`src/rtl/pcs_scrambler_stream_if.sv`:
```
// pcs_scrambler_stream_if: stream bundle for the PCS scrambler.
// Carries the upstream (s_*) and downstream (m_*) valid/ready channels.
// The slave modport is the block's view. The master modport is the
// surrounding logic's view: it drives the input word and accepts the output.

interface pcs_scrambler_stream_if #(
   parameter int DATA_WIDTH = 64,
   parameter int HDR_WIDTH  = 2
);

   // upstream channel into the scrambler
   logic                  s_valid;
   logic                  s_ready;
   logic [DATA_WIDTH-1:0] s_data;
   logic [HDR_WIDTH-1:0]  s_hdr;

   // downstream channel out of the scrambler
   logic                  m_valid;
   logic                  m_ready;
   logic [DATA_WIDTH-1:0] m_data;
   logic [HDR_WIDTH-1:0]  m_hdr;

   modport slave (
      input  s_valid,
      input  s_data,
      input  s_hdr,
      input  m_ready,
      output s_ready,
      output m_valid,
      output m_data,
      output m_hdr
   );

   modport master (
      output s_valid,
      output s_data,
      output s_hdr,
      output m_ready,
      input  s_ready,
      input  m_valid,
      input  m_data,
      input  m_hdr
   );

endinterface

```
`src/rtl/pcs_scrambler_stream.sv`:
```
// pcs_scrambler_stream: streaming self-synchronous scrambler/descrambler for
// g(x) = 1 + x^39 + x^58, as used by the 40G/100G PCS (64b/66b payload).
//
// - DESCRAMBLE = 0: multiplicative scrambler (line bits fed back).
// - DESCRAMBLE = 1: descrambler (received line bits fed forward).
// In both modes the 58-bit state holds line-side (scrambled) bits, with
// state[0] the most recent one. Bit 0 of a word is the first on the line.
//
// The header sideband travels with its word through the same output
// register and never touches the LFSR.
//
// The state advances only when a word is accepted. Idle and stalled
// cycles leave it untouched.
//
// Optional feature macro: PCS_SCR_SEED_LOAD_EN
//   Adds seed_load / seed_value for a runtime reseed of the state.
//   A load wins over the state update of a word accepted in the same
//   cycle. That word is still processed with the old state.

module pcs_scrambler_stream #(
   parameter int          DATA_WIDTH = 64,
   parameter int          HDR_WIDTH  = 2,
   parameter int          DESCRAMBLE = 0,
   parameter logic [57:0] SEED       = 58'h3FF_FFFF_FFFF_FFFF
) (
   input  logic                  CLK,
   input  logic                  rst_n,
`ifdef PCS_SCR_SEED_LOAD_EN
   input  logic                  seed_load,
   input  logic [57:0]           seed_value,
`endif
   pcs_scrambler_stream_if.slave bus
);

   // polynomial geometry
   localparam int LFSR_LEN = 58;
   localparam int TAP_NEAR = 39;
   localparam int TAP_FAR  = 58;

   // history vector: state bits (oldest at index 0) followed by this word's line bits
   localparam int HIST_W   = LFSR_LEN + DATA_WIDTH;

   // ------------------------------------------------------------------
   // Feedback term for the line bit sitting at history position pos:
   // XOR of the bits 39 and 58 positions earlier on the line.
   // ------------------------------------------------------------------
   function automatic logic lfsr_fb(input logic [HIST_W-1:0] hist, input int pos);
      lfsr_fb = hist[pos - TAP_NEAR] ^ hist[pos - TAP_FAR];
   endfunction

   // ------------------------------------------------------------------
   // registers and their next-state values
   // ------------------------------------------------------------------
   logic [LFSR_LEN-1:0]   state_q;
   logic [LFSR_LEN-1:0]   state_d;
   logic                  valid_q;
   logic                  valid_d;
   logic [DATA_WIDTH-1:0] data_q;
   logic [DATA_WIDTH-1:0] data_d;
   logic [HDR_WIDTH-1:0]  hdr_q;
   logic [HDR_WIDTH-1:0]  hdr_d;

   // ------------------------------------------------------------------
   // combinational datapath and handshake
   // ------------------------------------------------------------------
   logic [HIST_W-1:0]     hist_s;       // concatenated line history for this word
   logic [DATA_WIDTH-1:0] word_s;       // processed payload for the offered word
   logic [LFSR_LEN-1:0]   state_adv_s;  // state after absorbing the offered word
   logic                  s_ready_s;
   logic                  xfer_in_s;
   logic                  xfer_out_s;

   // Unroll the serial LFSR across the word. hist_s[LFSR_LEN-1-k] is
   // state[k], and hist_s[LFSR_LEN+i] is line bit c[i]. A tap k positions
   // back from bit i is therefore hist_s[LFSR_LEN+i-k]. This one index
   // covers both cases: a bit earlier in the same word, or a bit still
   // held in the state.
   always_comb begin
      hist_s = {HIST_W{1'b0}};
      word_s = {DATA_WIDTH{1'b0}};
      for (int k = 0; k < LFSR_LEN; k++) begin
         hist_s[LFSR_LEN-1-k] = state_q[k];
      end
      for (int i = 0; i < DATA_WIDTH; i++) begin
         if (DESCRAMBLE != 0) begin
            // received bit is already on the line; strip the sequence
            hist_s[LFSR_LEN+i] = bus.s_data[i];
            word_s[i]          = bus.s_data[i] ^ lfsr_fb(hist_s, LFSR_LEN + i);
         end else begin
            // scrambled bit goes to the line and back into the history
            hist_s[LFSR_LEN+i] = bus.s_data[i] ^ lfsr_fb(hist_s, LFSR_LEN + i);
            word_s[i]          = hist_s[LFSR_LEN+i];
         end
      end
   end

   // The next state is the newest 58 line bits, with the newest in state[0].
   // For narrow words this keeps part of the old state, shifted up by
   // DATA_WIDTH.
   always_comb begin
      state_adv_s = {LFSR_LEN{1'b0}};
      for (int k = 0; k < LFSR_LEN; k++) begin
         state_adv_s[k] = hist_s[HIST_W-1-k];
      end
   end

   // Handshake: a single output register, refillable in the cycle it drains.
   always_comb begin
      s_ready_s  = (~valid_q) | bus.m_ready;
      xfer_in_s  = bus.s_valid & s_ready_s;
      xfer_out_s = valid_q & bus.m_ready;
   end

   // Next-state selection for the output register and the valid flag.
   always_comb begin
      valid_d = valid_q;
      data_d  = data_q;
      hdr_d   = hdr_q;
      if (xfer_in_s) begin
         valid_d = 1'b1;
         data_d  = word_s;
         hdr_d   = bus.s_hdr;
      end else if (xfer_out_s) begin
         valid_d = 1'b0;
      end else begin
         // idle or stalled: hold the output word stable
         valid_d = valid_q;
      end
   end

`ifdef PCS_SCR_SEED_LOAD_EN
   // LFSR state update; a reseed overrides the advance from a word taken this cycle.
   always_comb begin
      state_d = state_q;
      if (seed_load) begin
         state_d = seed_value;
      end else if (xfer_in_s) begin
         state_d = state_adv_s;
      end else begin
         state_d = state_q;
      end
   end
`else
   // LFSR state update; advances only on accepted words.
   always_comb begin
      state_d = state_q;
      if (xfer_in_s) begin
         state_d = state_adv_s;
      end else begin
         state_d = state_q;
      end
   end
`endif

   // State and output registers; reset discards any held word and reloads SEED.
   always_ff @(posedge CLK or negedge rst_n) begin
      if (!rst_n) begin
         state_q <= SEED;
         valid_q <= 1'b0;
         data_q  <= {DATA_WIDTH{1'b0}};
         hdr_q   <= {HDR_WIDTH{1'b0}};
      end else begin
         state_q <= state_d;
         valid_q <= valid_d;
         data_q  <= data_d;
         hdr_q   <= hdr_d;
      end
   end

   // ------------------------------------------------------------------
   // outputs: everything except s_ready comes straight from flops
   // ------------------------------------------------------------------
   assign bus.s_ready = s_ready_s;
   assign bus.m_valid = valid_q;
   assign bus.m_data  = data_q;
   assign bus.m_hdr   = hdr_q;

endmodule

```
`src/flat_wrapper.sv`:
```
// flat-port wrapper written by rule: the top's interface ports become plain ports
module pcs_scrambler_stream_flat 
#(
   parameter int          DATA_WIDTH = 64,
   parameter int          HDR_WIDTH  = 2,
   parameter int          DESCRAMBLE = 0,
   parameter logic [57:0] SEED       = 58'h3FF_FFFF_FFFF_FFFF
)
  (CLK, rst_n, bus_s_valid, bus_s_data, bus_s_hdr, bus_m_ready, bus_s_ready, bus_m_valid, bus_m_data, bus_m_hdr);
  pcs_scrambler_stream_if #(.DATA_WIDTH(DATA_WIDTH), .HDR_WIDTH(HDR_WIDTH)) bus_i ();
  input  logic CLK;
  input  logic rst_n;
  input wire logic [$bits(bus_i.s_valid)-1:0] bus_s_valid;
  input wire logic [$bits(bus_i.s_data)-1:0] bus_s_data;
  input wire logic [$bits(bus_i.s_hdr)-1:0] bus_s_hdr;
  input wire logic [$bits(bus_i.m_ready)-1:0] bus_m_ready;
  output wire logic [$bits(bus_i.s_ready)-1:0] bus_s_ready;
  output wire logic [$bits(bus_i.m_valid)-1:0] bus_m_valid;
  output wire logic [$bits(bus_i.m_data)-1:0] bus_m_data;
  output wire logic [$bits(bus_i.m_hdr)-1:0] bus_m_hdr;
  assign bus_i.s_valid = bus_s_valid;
  assign bus_i.s_data = bus_s_data;
  assign bus_i.s_hdr = bus_s_hdr;
  assign bus_i.m_ready = bus_m_ready;
  assign bus_s_ready = bus_i.s_ready;
  assign bus_m_valid = bus_i.m_valid;
  assign bus_m_data = bus_i.m_data;
  assign bus_m_hdr = bus_i.m_hdr;
  pcs_scrambler_stream #(.DATA_WIDTH(DATA_WIDTH), .HDR_WIDTH(HDR_WIDTH), .DESCRAMBLE(DESCRAMBLE), .SEED(SEED)) u_core (.CLK(CLK), .rst_n(rst_n), .bus(bus_i));
endmodule
```
`config.mk`:
```
export PLATFORM = ihp-sg13g2
export DESIGN_NAME = pcs_scrambler_stream_flat
export DESIGN_NICKNAME = d
export VERILOG_FILES = /design/src/rtl/pcs_scrambler_stream_if.sv /design/src/rtl/pcs_scrambler_stream.sv /design/src/flat_wrapper.sv
export SDC_FILE = /design/constraint.sdc
export NUM_CORES = 1
export LEC_CHECK = 0
export BUFFER_PORTS_ARGS = -buffer_cell sg13g2_buf_4
export CAP_MARGIN = 20
export CORE_MARGIN = 22
export CORE_UTILIZATION = 55
export CTS_CLUSTER_SIZE = 8
export DETAILED_ROUTE_END_ITERATION = 8
export MAX_ROUTING_LAYER = Metal4
export PLACE_DENSITY = 0.83
export SKIP_CTS_REPAIR_TIMING = 1
export SLEW_MARGIN = 20
export SYNTH_ARGS = -nofsm -noshare
export SYNTH_HDL_FRONTEND = slang
export SYNTH_SLANG_ARGS = --single-unit
export TNS_END_PERCENT = 1
```
`constraint.sdc`:
```
create_clock -name CLK -period 1.05 [get_ports CLK]
set_clock_uncertainty 0.15 [all_clocks]
set_input_delay 0.0525 -clock CLK [delete_from_list [all_inputs] [get_ports CLK]]
set_output_delay 0.0525 -clock CLK [all_outputs]
set_load 0.05 [all_outputs]
```
==> metrics.yaml, run 1 <==
drtPass1Iterations: 4
crit_fanout: 2
htree_num_levels: 5
num_vias: 4916
cp-end-kind: "register"
grt_pass1_vias: 4718
design_area_sq_um: 15740
crit_end: "u_core.state_q[19]"
ys_ff_latch: 125
core_area_sq_um: 18940
die_area_sq_um: 33750
hp-start: "bus_m_ready"
p_leak_nw: 397.1
yosysWarnings: 1
layout_setup_ws_ps: -151.4
setup_viol: 46
cts_buffers: 49
r2r_start: "u_core.state_q[52]"
ys.flop_type: "dfrbpq_1"
antenna_found_initial: 0
start_util: 0.5668
cp.required_ps: 1140
yosysUniqueCellTypes: 18
drtAntennaViolNets: 0
critical_path.startpoint: "u_core.state_q[52]"
cts_tree: "done"
synth_common_cells: "125 x dfrbpq_1, 109 x xnor2_1, 53 x a21oi_1"
yosys-top-cells-area: "dfrbpq_1 57%, xnor2_1 15%, mux2_1 4.6%"
grt_max_degree: 17
routed_wl_um: 28900
pin_count: 138
place_area_sq_um: 13100
drv_fanout: 1
die_width_um: 183.7
insertion_delay_ps: 360
netlist_instances: 493
synth.avg_cell_area_sq_um: 21.78
run_status: "complete, but fails checks"
overflow: 0
drive_gt1_frac: 0.3354
dp_hpwl_um: 18450
p_total_mw: 26.86
failed_checks: "hold timing, fanout limit, setup timing"
peakVddDrop_v: 0.01412
ys_seq_area_frac: 0.5704
viasPerCell: 6.084
fin_crit_ps: 1201
slew_headroom: 0.8935
dp_slack_ps: -102.4
nets: 876
fillCellCount: 552
tightest_slew_ps: 267.0
finalMaxSlewViolations: 0
chipHeight_um: 183.7
r2r_cells: 4
r2r_slack_ps: -150
drc: 0
synth_largest_area_cell: "dfrbpq_1"
clk_path_buf_depth: 3
track_usage: 0.1343
syn-cell-area_sq_um: 10740
finalSetupTns_ps: -1481
critPathArrivalTime_ps: 1290
place_congestion: 0.6505
synth_top_area_frac: 0.5704
antenna_cells: 0
drt-initial-drc-count: 362
nWellTaps: 0
cts_root_buffer: "buf_8"
holdWs_ps: -105.8
critPathLaunchType: "register"
area_delta_synth_final_pct: 46.59
timing.final.hold_violations: 5
critical_path_class: "register to register"
timing.rr.end: "u_core.state_q[19]"
cts_sinks: 125
clock.fmax_mhz: 832.3
wl_per_cell_um: 35.76
rsz0062_at_grt: "true"
synth_nets: 563
fin_crit_sh: 1.144
synth.most_common_cell: "dfrbpq_1"
cap_viol_max_count: 0
powerDensity_nw_per_um2: 1707
portBuffers: 137
rows: 36
clk_pin_slew_ps: 30
hp-class: "input pin to register"
grt_pass1_wl_um: 35780
cell type report:
| type | instances | area (sq um) | share of cell area |
|---|---|---|---|
| Sequential cell | 125 | 6140 | 0.3901 |
| Multi-Input combinational cell | 314 | 3977 | 0.2527 |
| Clock buffer | 50 | 1511 | 0.09603 |
| Timing Repair Buffer | 283 | 3914 | 0.2487 |
| Inverter | 33 | 179.6 | 0.01141 |
| Clock inverter | 3 | 16.33 | 0.001038 |
metrics by stage:
stage,hold WS [ps],utilization,std cells
after floorplan,-0.6977,-,493
after detailed placement,83.52,0.6918,697
after CTS,-292.0,0.7724,750
after global routing,-112.2,0.8308,808
final,-105.8,0.8308,808
after global placement,82.65,0.6906,694
routing by layer:
layer | track usage | routed length [um]
Metal2 | 0.2525 | 15790
Metal3 | 0.1467 | 11490
Metal4 | 0 | 1612
Metal5 | - | 0
worst min-delay path by stage:
| stage | endpoint | slack, ps | cells after the start |
|---|---|---|---|
| finish | u_core.bus.m_valid | -110 | 4 |
| CTS | u_core.bus.m_valid | -290 | 2 |
| floorplan | u_core.bus.m_data[0] | -0.7 | 0 |
| global route | u_core.bus.m_valid | -110 | 4 |
| detailed placement | u_core.bus.m_valid | 80 | 2 |
| global placement | u_core.bus.m_valid | 80 | 2 |
registers in the layout, summed over array words and instances (netlist names):
signal / flops
u_core.bus.m_data: 64
u_core.state_q: 58
u_core.bus.m_hdr: 2
u_core.bus.m_valid: 1
critical path, cell delays in order (launching register included):
cell      delay [ps]
dfrbpq_2         190
xnor2_1          160
xnor2_1          230
xnor2_1          210
mux2_1           140
where the power goes:
part	switching [mW]	internal (mW)
sequential	1.25	9.64
clock	1.89	4.53
combinational	5.47	4.08
total	8.61	18.2
cells in the final DEF (no fill, tap or decap), drive strengths merged:
cell | netlist | layout
buf | 21 | 279
dfrbpq | 125 | 125
xnor2 | 109 | 109
dlygate4sd3 | 0 | 54
a21oi | 53 | 53
nor2 | 40 | 40
inv | 33 | 36
a21o | 33 | 33
mux2 | 33 | 33
xor2 | 19 | 19
and2 | 14 | 14
nand2 | 6 | 6
o21ai | 5 | 5
nand2b | 2 | 2
kinds of logic after synthesis:
group                     after synthesis  share of synthesized area
muxes                                  33                    0.05679
buffers and inverters                  54                    0.06490
xor gates and xnor gates              128                     0.1731
DFF                                   125                     0.5704
AOI/OAI and AO/OA                      91                    0.08805
and+or+nand+nor                        62                    0.04681
(Power assumes the default switching activity.)
==> run 2, diff against run 1 <==
--- a/config.mk
+++ b/config.mk
@@ -8,14 +8,15 @@
 export BUFFER_PORTS_ARGS = -buffer_cell sg13g2_buf_4
 export CAP_MARGIN = 20
 export CORE_MARGIN = 22
-export CORE_UTILIZATION = 55
+export CORE_UTILIZATION = 56
+export CTS_BUF_LIST = sg13g2_buf_2
 export CTS_CLUSTER_SIZE = 8
 export DETAILED_ROUTE_END_ITERATION = 8
 export MAX_ROUTING_LAYER = Metal4
-export PLACE_DENSITY = 0.83
+export PLACE_DENSITY = 0.84
 export SKIP_CTS_REPAIR_TIMING = 1
 export SLEW_MARGIN = 20
 export SYNTH_ARGS = -nofsm -noshare
 export SYNTH_HDL_FRONTEND = slang
 export SYNTH_SLANG_ARGS = --single-unit
-export TNS_END_PERCENT = 1
+export TNS_END_PERCENT = 20
==> run 2 against run 1 <==
The flow still finishes with violations (hold timing, fanout limit, setup timing). Critical path depth grew 3. Power decreased by 14%. Sequential share of layout area is 1.3 points higher. Core utilization down 2.0 points. Count of clock-buffer cells in the layout unchanged. Worst setup slack got worse by 3.4 ps. Die area fell by 1.4%. Via count down 0.53%. Final cell count is 0.50% higher. Routed wire length fell by 5.1%.
==> metrics.yaml, run 2 (synthesis results as in run 1) <==
cts_tree: "done"
crit_fanout: 8  # +6
setup_viol: 109  # +140%
final_cell_count_no_fill: 812  # +0.50%
drv_fanout: 1  # unchanged
finalSetupTns_ps: -5771  # -4290 ps
num_vias: 4890  # -0.53%
swShare: 0.3485  # +0.02792
cts_root_buffer: "buf_2"
core_area_sq_um: 18810  # -0.69%
cp.required_ps: 1200  # +60 ps
viasPerCell: 6.022  # -1.0%
multi_input_area_sq_um: 4053  # +1.9%
p_total_mw: 23.19  # -14%
critPathArrivalTime_ps: 1350  # +60 ps
holdWs_ps: -342.5  # -236.8 ps
p_leak_nw: 405.9  # +2.2%
mostFrequentLayoutCells: "116 x buf_4, 112 x dfrbpq_1, 109 x xnor2_1"
cap_viol_max_count: 0  # unchanged
cp-end-kind: "register"
pin_count: 138  # unchanged
regArea_sq_um: 6147  # +0.12%
cts_sinks: 125  # unchanged
area_delta_synth_final_pct: 42.00
drtAntennaViolNets: 0  # unchanged
critical_path_class: "register to register"
antenna_found_initial: 0  # unchanged
tightest_slew_ps: 257.8  # -9.205 ps
fin_crit_sh: 1.147  # +0.003216
dr_wl_metal3_um: 11040  # -4.0%
layout_setup_ws_ps: -154.8  # -3.377 ps
htree_num_levels: 5  # unchanged
slew_headroom: 0.8972  # +0.003671
nets: 880  # +0.46%
dr_wl_metal4_um: 1381  # -14%
cts_buffers: 49  # unchanged
seqPwrFrac: 0.470  # +0.065
drtPass1Iterations: 5  # +1
chipHeight_um: 182.5  # -0.68%
portBuffers: 137  # unchanged
rsz0062_at_grt: "true"
grt_max_degree: 17  # unchanged
dp_hpwl_um: 18440  # about the same
failed_checks: "hold timing, fanout limit, setup timing"
wl_per_cell_um: 33.78  # -5.5%
fin_crit_ps: 1205  # +3.377 ps
timing.final.hold_violations: 62  # +57
critPathLaunchType: "register"
peakVddDrop_v: 0.01551  # +9.9%
combPwrFrac: 0.432  # +0.076
die_area_sq_um: 33290  # -1.4%
grt_pass1_wl_um: 34190  # -4.4%
clock.fmax_mhz: 830.0  # -0.28%
insertion_delay_ps: 430  # +70 ps
dp_cells: 688  # -1.3%
routed_wl_um: 27430  # -5.1%
track_usage: 0.1287  # -0.005590
hp-class: "input pin to register"
run_status: "complete, but fails checks"
largest_reg_flops: 64  # unchanged
die_width_um: 182.5  # -0.68%
internal_power_mw: 15.11  # -17%
powerDensity_nw_per_um2: 1521  # -11%
start_util: 0.5707  # +0.003936
layout_commonest_cell: "buf_4"
rows: 36  # unchanged
antenna_cells: 0  # unchanged
drive_gt1_frac: 0.3645  # +0.02914
fillCellCount: 572  # +3.6%
nWellTaps: 0  # unchanged
dp_slack_ps: -109.1  # -6.637 ps
drt-initial-drc-count: 340  # -6.1%
design_area_sq_um: 15240  # -3.1%
drc: 0  # unchanged
place_congestion: 0.6620  # +1.8%
clk_path_buf_depth: 3  # unchanged
clk_pin_slew_ps: 70  # +40 ps
overflow: 0  # unchanged
p_clk_frac: 0.098  # -0.141
metal2_length_um: 15010  # -5.0%
finalMaxSlewViolations: 0  # unchanged
place_area_sq_um: 13110  # about the same
fin_util: 0.8104  # -0.02046
grt_pass1_vias: 4642  # -1.6%
power_switching_mw: 8.083  # -6.1%
==> run 2: cell count changes in the layout (fill, tap and decap cells not counted), moves of 5 or more <==
cell,delta
a21oi_1,-5
nor2_1,-14
nor2_2,+14
a21oi_2,+5
buf_16,-14
buf_2,+49
buf_4,-29
dlygate4sd3_1,+9
buf_1,-9
==> run 2: critical path, cell delays in order, from the launching register on <==
cell	delay, ps
dfrbpq_2	210
nand2b_2	50
buf_1	90
nand2_2	120
buf_8	130
buf_8	90
nor2_1	130
a21o_1	100
==> run 2: cell type report <==
| cell class | instances | share of cell area |
|---|---|---|
| clock inverter | 3 | 0.001071 |
| timing repair buffer | 287 | 0.2883 |
| inverter | 33 | 0.01178 |
| sequential | 125 | 0.4032 |
| clock buffer | 50 | 0.02975 |
| multi-input combinational | 314 | 0.2659 |
==> run 2: worst paths after layout <==
kind / endpoint / startpoint / slack, ps / cells past startpoint
worst max-delay path: u_core.bus.m_data[22] / u_core.bus.m_valid / -150 / 7
worst min-delay path: u_core.bus.m_valid / bus_s_valid / -340 / 2
worst max register to register: u_core.bus.m_data[22] / u_core.bus.m_valid / -150 / 7
worst min register to register: u_core.state_q[48] / u_core.state_q[48] / 150 / 2
max in group asynchronous: u_core.bus.m_data[63] / rst_n / 270 / 4
min in group asynchronous: u_core.state_q[19] / rst_n / 90 / 2
==> run 2: layer usage <==
layer / vias up / GRT usage / share of wire
Metal1: 2338 / - / -
Metal4: 0 / 0 / 0.050
Metal2: 2368 / 0.2389 / 0.55
Metal3: 184 / 0.1428 / 0.40
Metal5: - / - / 0
==> run 2: power by group through the flow <==
stage,logic (mW),registers (mW),clock network [mW]
finish,10.0,10.9,2.26
global route,10.6,11.0,2.45
CTS,8.80,10.7,2.16
detailed placement,8.73,10.8,0
global placement,8.52,10.7,0
floorplan,3.85,12.4,0
==> run 3, diff against run 2 <==
--- a/config.mk
+++ b/config.mk
@@ -5,7 +5,7 @@
 export SDC_FILE = /design/constraint.sdc
 export NUM_CORES = 1
 export LEC_CHECK = 0
-export BUFFER_PORTS_ARGS = -buffer_cell sg13g2_buf_4
+export BUFFER_PORTS_ARGS = -buffer_cell sg13g2_buf_2
 export CAP_MARGIN = 20
 export CORE_MARGIN = 22
 export CORE_UTILIZATION = 56
@@ -14,6 +14,7 @@
 export DETAILED_ROUTE_END_ITERATION = 8
 export MAX_ROUTING_LAYER = Metal4
 export PLACE_DENSITY = 0.84
+export SETUP_SLACK_MARGIN = 0.05
 export SKIP_CTS_REPAIR_TIMING = 1
 export SLEW_MARGIN = 20
 export SYNTH_ARGS = -nofsm -noshare
==> run 3 against run 2 <==
The flow still finishes with violations (hold timing, fanout limit, setup timing). Flip-flop and latch count unchanged. Clock power up 5%. Combinational power rose by 11%. First-iteration DRC count grew 19%. Critical path type unchanged. Largest cell class unchanged.
==> metrics.yaml, run 3 (synthesis results as in run 1) <==
drive_gt1_frac: 0.4097  # +0.04521
nets: 910  # +3.4%
combPwrFrac: 0.451  # +0.019
dp_hpwl_um: 18580  # +0.77%
track_usage: 0.1285  # -0.0002051
layout_commonest_cell: "buf_2"
power_switching_mw: 8.659  # +7.1%
fin_crit_ps: 1176  # -28.47 ps
failed_checks: "hold timing, fanout limit, setup timing"
holdWs_ps: -178.9  # +163.6 ps
seqPwrFrac: 0.453  # -0.017
grt_pass1_wl_um: 34190  # about the same
setup_viol: 59  # -46%
cp_top_family: "XOR/XNOR gates"
num_vias: 5331  # +9.0%
swShare: 0.3514  # +0.002887
viasPerCell: 6.331  # +5.1%
start_util: 0.5707  # unchanged
drc: 0  # unchanged
cts_buffers: 49  # unchanged
grt_pass1_vias: 4759  # +2.5%
internal_power_mw: 15.98  # +5.8%
cts_root_buffer: "buf_2"
timing.final.hold_violations: 8  # -87%
cp_cell_sequence: "xnor2_1, xnor2_1, xnor2_1, mux2_1"
chipHeight_um: 182.5  # unchanged
portBuffers: 137  # unchanged
cp.required_ps: 1230  # +30 ps
dp_slack_ps: -163.6  # -54.54 ps
wl_per_cell_um: 36.75  # +8.8%
largest_reg_flops: 64  # unchanged
rsz0062_at_grt: "true"
core_area_sq_um: 18810  # unchanged
fin_crit_sh: 1.120  # -0.02711
powerDensity_nw_per_um2: 1562  # +2.7%
run_status: "complete, but fails checks"
critPathArrivalTime_ps: 1350  # about the same
r2r_slack_ps: -130  # +30 ps
cp-end-kind: "register"
drtAntennaViolNets: 0  # unchanged
cts_tree: "done"
pin_count: 138  # unchanged
rows: 36  # unchanged
crit_fanout: 2  # -6
slew_headroom: 0.9006  # +0.003381
p_leak_nw: 393.0  # -3.2%
critPathLaunchType: "register"
die_area_sq_um: 33290  # unchanged
cpMaxStageDelayCell: "dfrbpq_2"
grt_max_degree: 17  # unchanged
cp_common_cell: "xnor2_1"
drv_fanout: 1  # unchanged
final_cell_count_no_fill: 842  # +3.7%
peakVddDrop_v: 0.02051  # +32%
overflow: 0  # unchanged
drt-initial-drc-count: 405  # +19%
path_buf_inv: 0  # -3
critical-path-max-stage-delay_ps: 220  # about the same
antenna_found_initial: 0  # unchanged
place_congestion: 0.6630  # +0.15%
finalSetupTns_ps: -2814  # +2957 ps
tightest_slew_ps: 249.3  # -8.476 ps
clock.fmax_mhz: 850.1  # +2.4%
dp_cells: 695  # +1.0%
clk_path_buf_depth: 3  # unchanged
area_delta_synth_final_pct: 46.95
p_clk_frac: 0.096  # -0.002
routed_wl_um: 30950  # +13%
nWellTaps: 0  # unchanged
htree_num_levels: 5  # unchanged
critical_path_class: "register to register"
cap_viol_max_count: 0  # unchanged
mostFrequentLayoutCells: "149 x buf_2, 109 x xnor2_1, 77 x dfrbpq_1"
clk_pin_slew_ps: 60  # about the same
cts_sinks: 125  # unchanged
antenna_cells: 0  # unchanged
drtPass1Iterations: 4  # -1
finalMaxSlewViolations: 0  # unchanged
hp-class: "input pin to register"
layout_setup_ws_ps: -126.3  # +28.47 ps
die_width_um: 182.5  # unchanged
insertion_delay_ps: 460  # +30 ps
run 3: changes by cell type in the layout (fill, tap and decap cells not counted), moves of 5 or more:
cell	change
and2_1	-6
and2_2	+6
buf_1	+18
buf_16	+10
buf_2	+78
buf_4	-109
buf_8	+28
dfrbpq_1	-35
dfrbpq_2	+35
dlygate4sd3_1	+5
run 3: worst register-to-register path, delay by kind of cell (launching register included):
| family | cells | stage delay [ps] |
|---|---|---|
| xor+xnor | 3 | 570 |
| mux | 1 | 130 |
| flops | 1 | 220 |
run 3: layout make-up:
cell class	instances	area, sq um
Multi-Input combinational cell	314	4070
Sequential cell	125	6211
Clock buffer	50	453.6
Fill cell	510	3035
Inverter	33	179.6
Timing Repair Buffer	317	4846
Clock inverter	3	16.33
run 3: metrics by stage:
stage / cell area (sq um) / utilization / total power, mW
final: 15780 / 0.8386 / 24.64
after global routing: 15780 / 0.8386 / 25.52
after CTS: 12770 / 0.6790 / 21.04
after global placement: 12300 / 0.6536 / 18.61
after floorplan: 10760 / - / 16.23
after detailed placement: 12300 / 0.6540 / 18.91
run 3: worst paths after layout:
| kind | start | end | depth (start not counted) |
|---|---|---|---|
| setup / recovery | u_core.state_q[54] | u_core.state_q[21] | 4 |
| hold / removal | bus_m_ready | u_core.bus.m_valid | 4 |
| setup reg to reg | u_core.state_q[54] | u_core.state_q[21] | 4 |
| hold reg to reg | u_core.state_q[51] | u_core.state_q[51] | 2 |
| max in group asynchronous | rst_n | u_core.state_q[26] | 4 |
| min in group asynchronous | rst_n | u_core.state_q[39] | 3 |
run 3: routing by layer:
layer / part of all wire / wire length, um / vias to the layer above / track usage
Metal1: - / - / 2385 / -
Metal2: 0.54 / 16840 / 2635 / 0.2397
Metal3: 0.38 / 11850 / 311 / 0.1406
Metal4: 0.073 / 2250 / 0 / 0.001493
Metal5: 0 / 0 / - / -
run 3: power by group through the flow:
stage               Combinational [mW]  Clock [mW]  Sequential [mW]
floorplan                         3.85           0             12.4
global placement                  7.96           0             10.7
detailed placement                8.18           0             10.7
CTS                               8.22        2.17             10.7
global route                      11.7        2.54             11.3
finish                            11.1        2.37             11.2
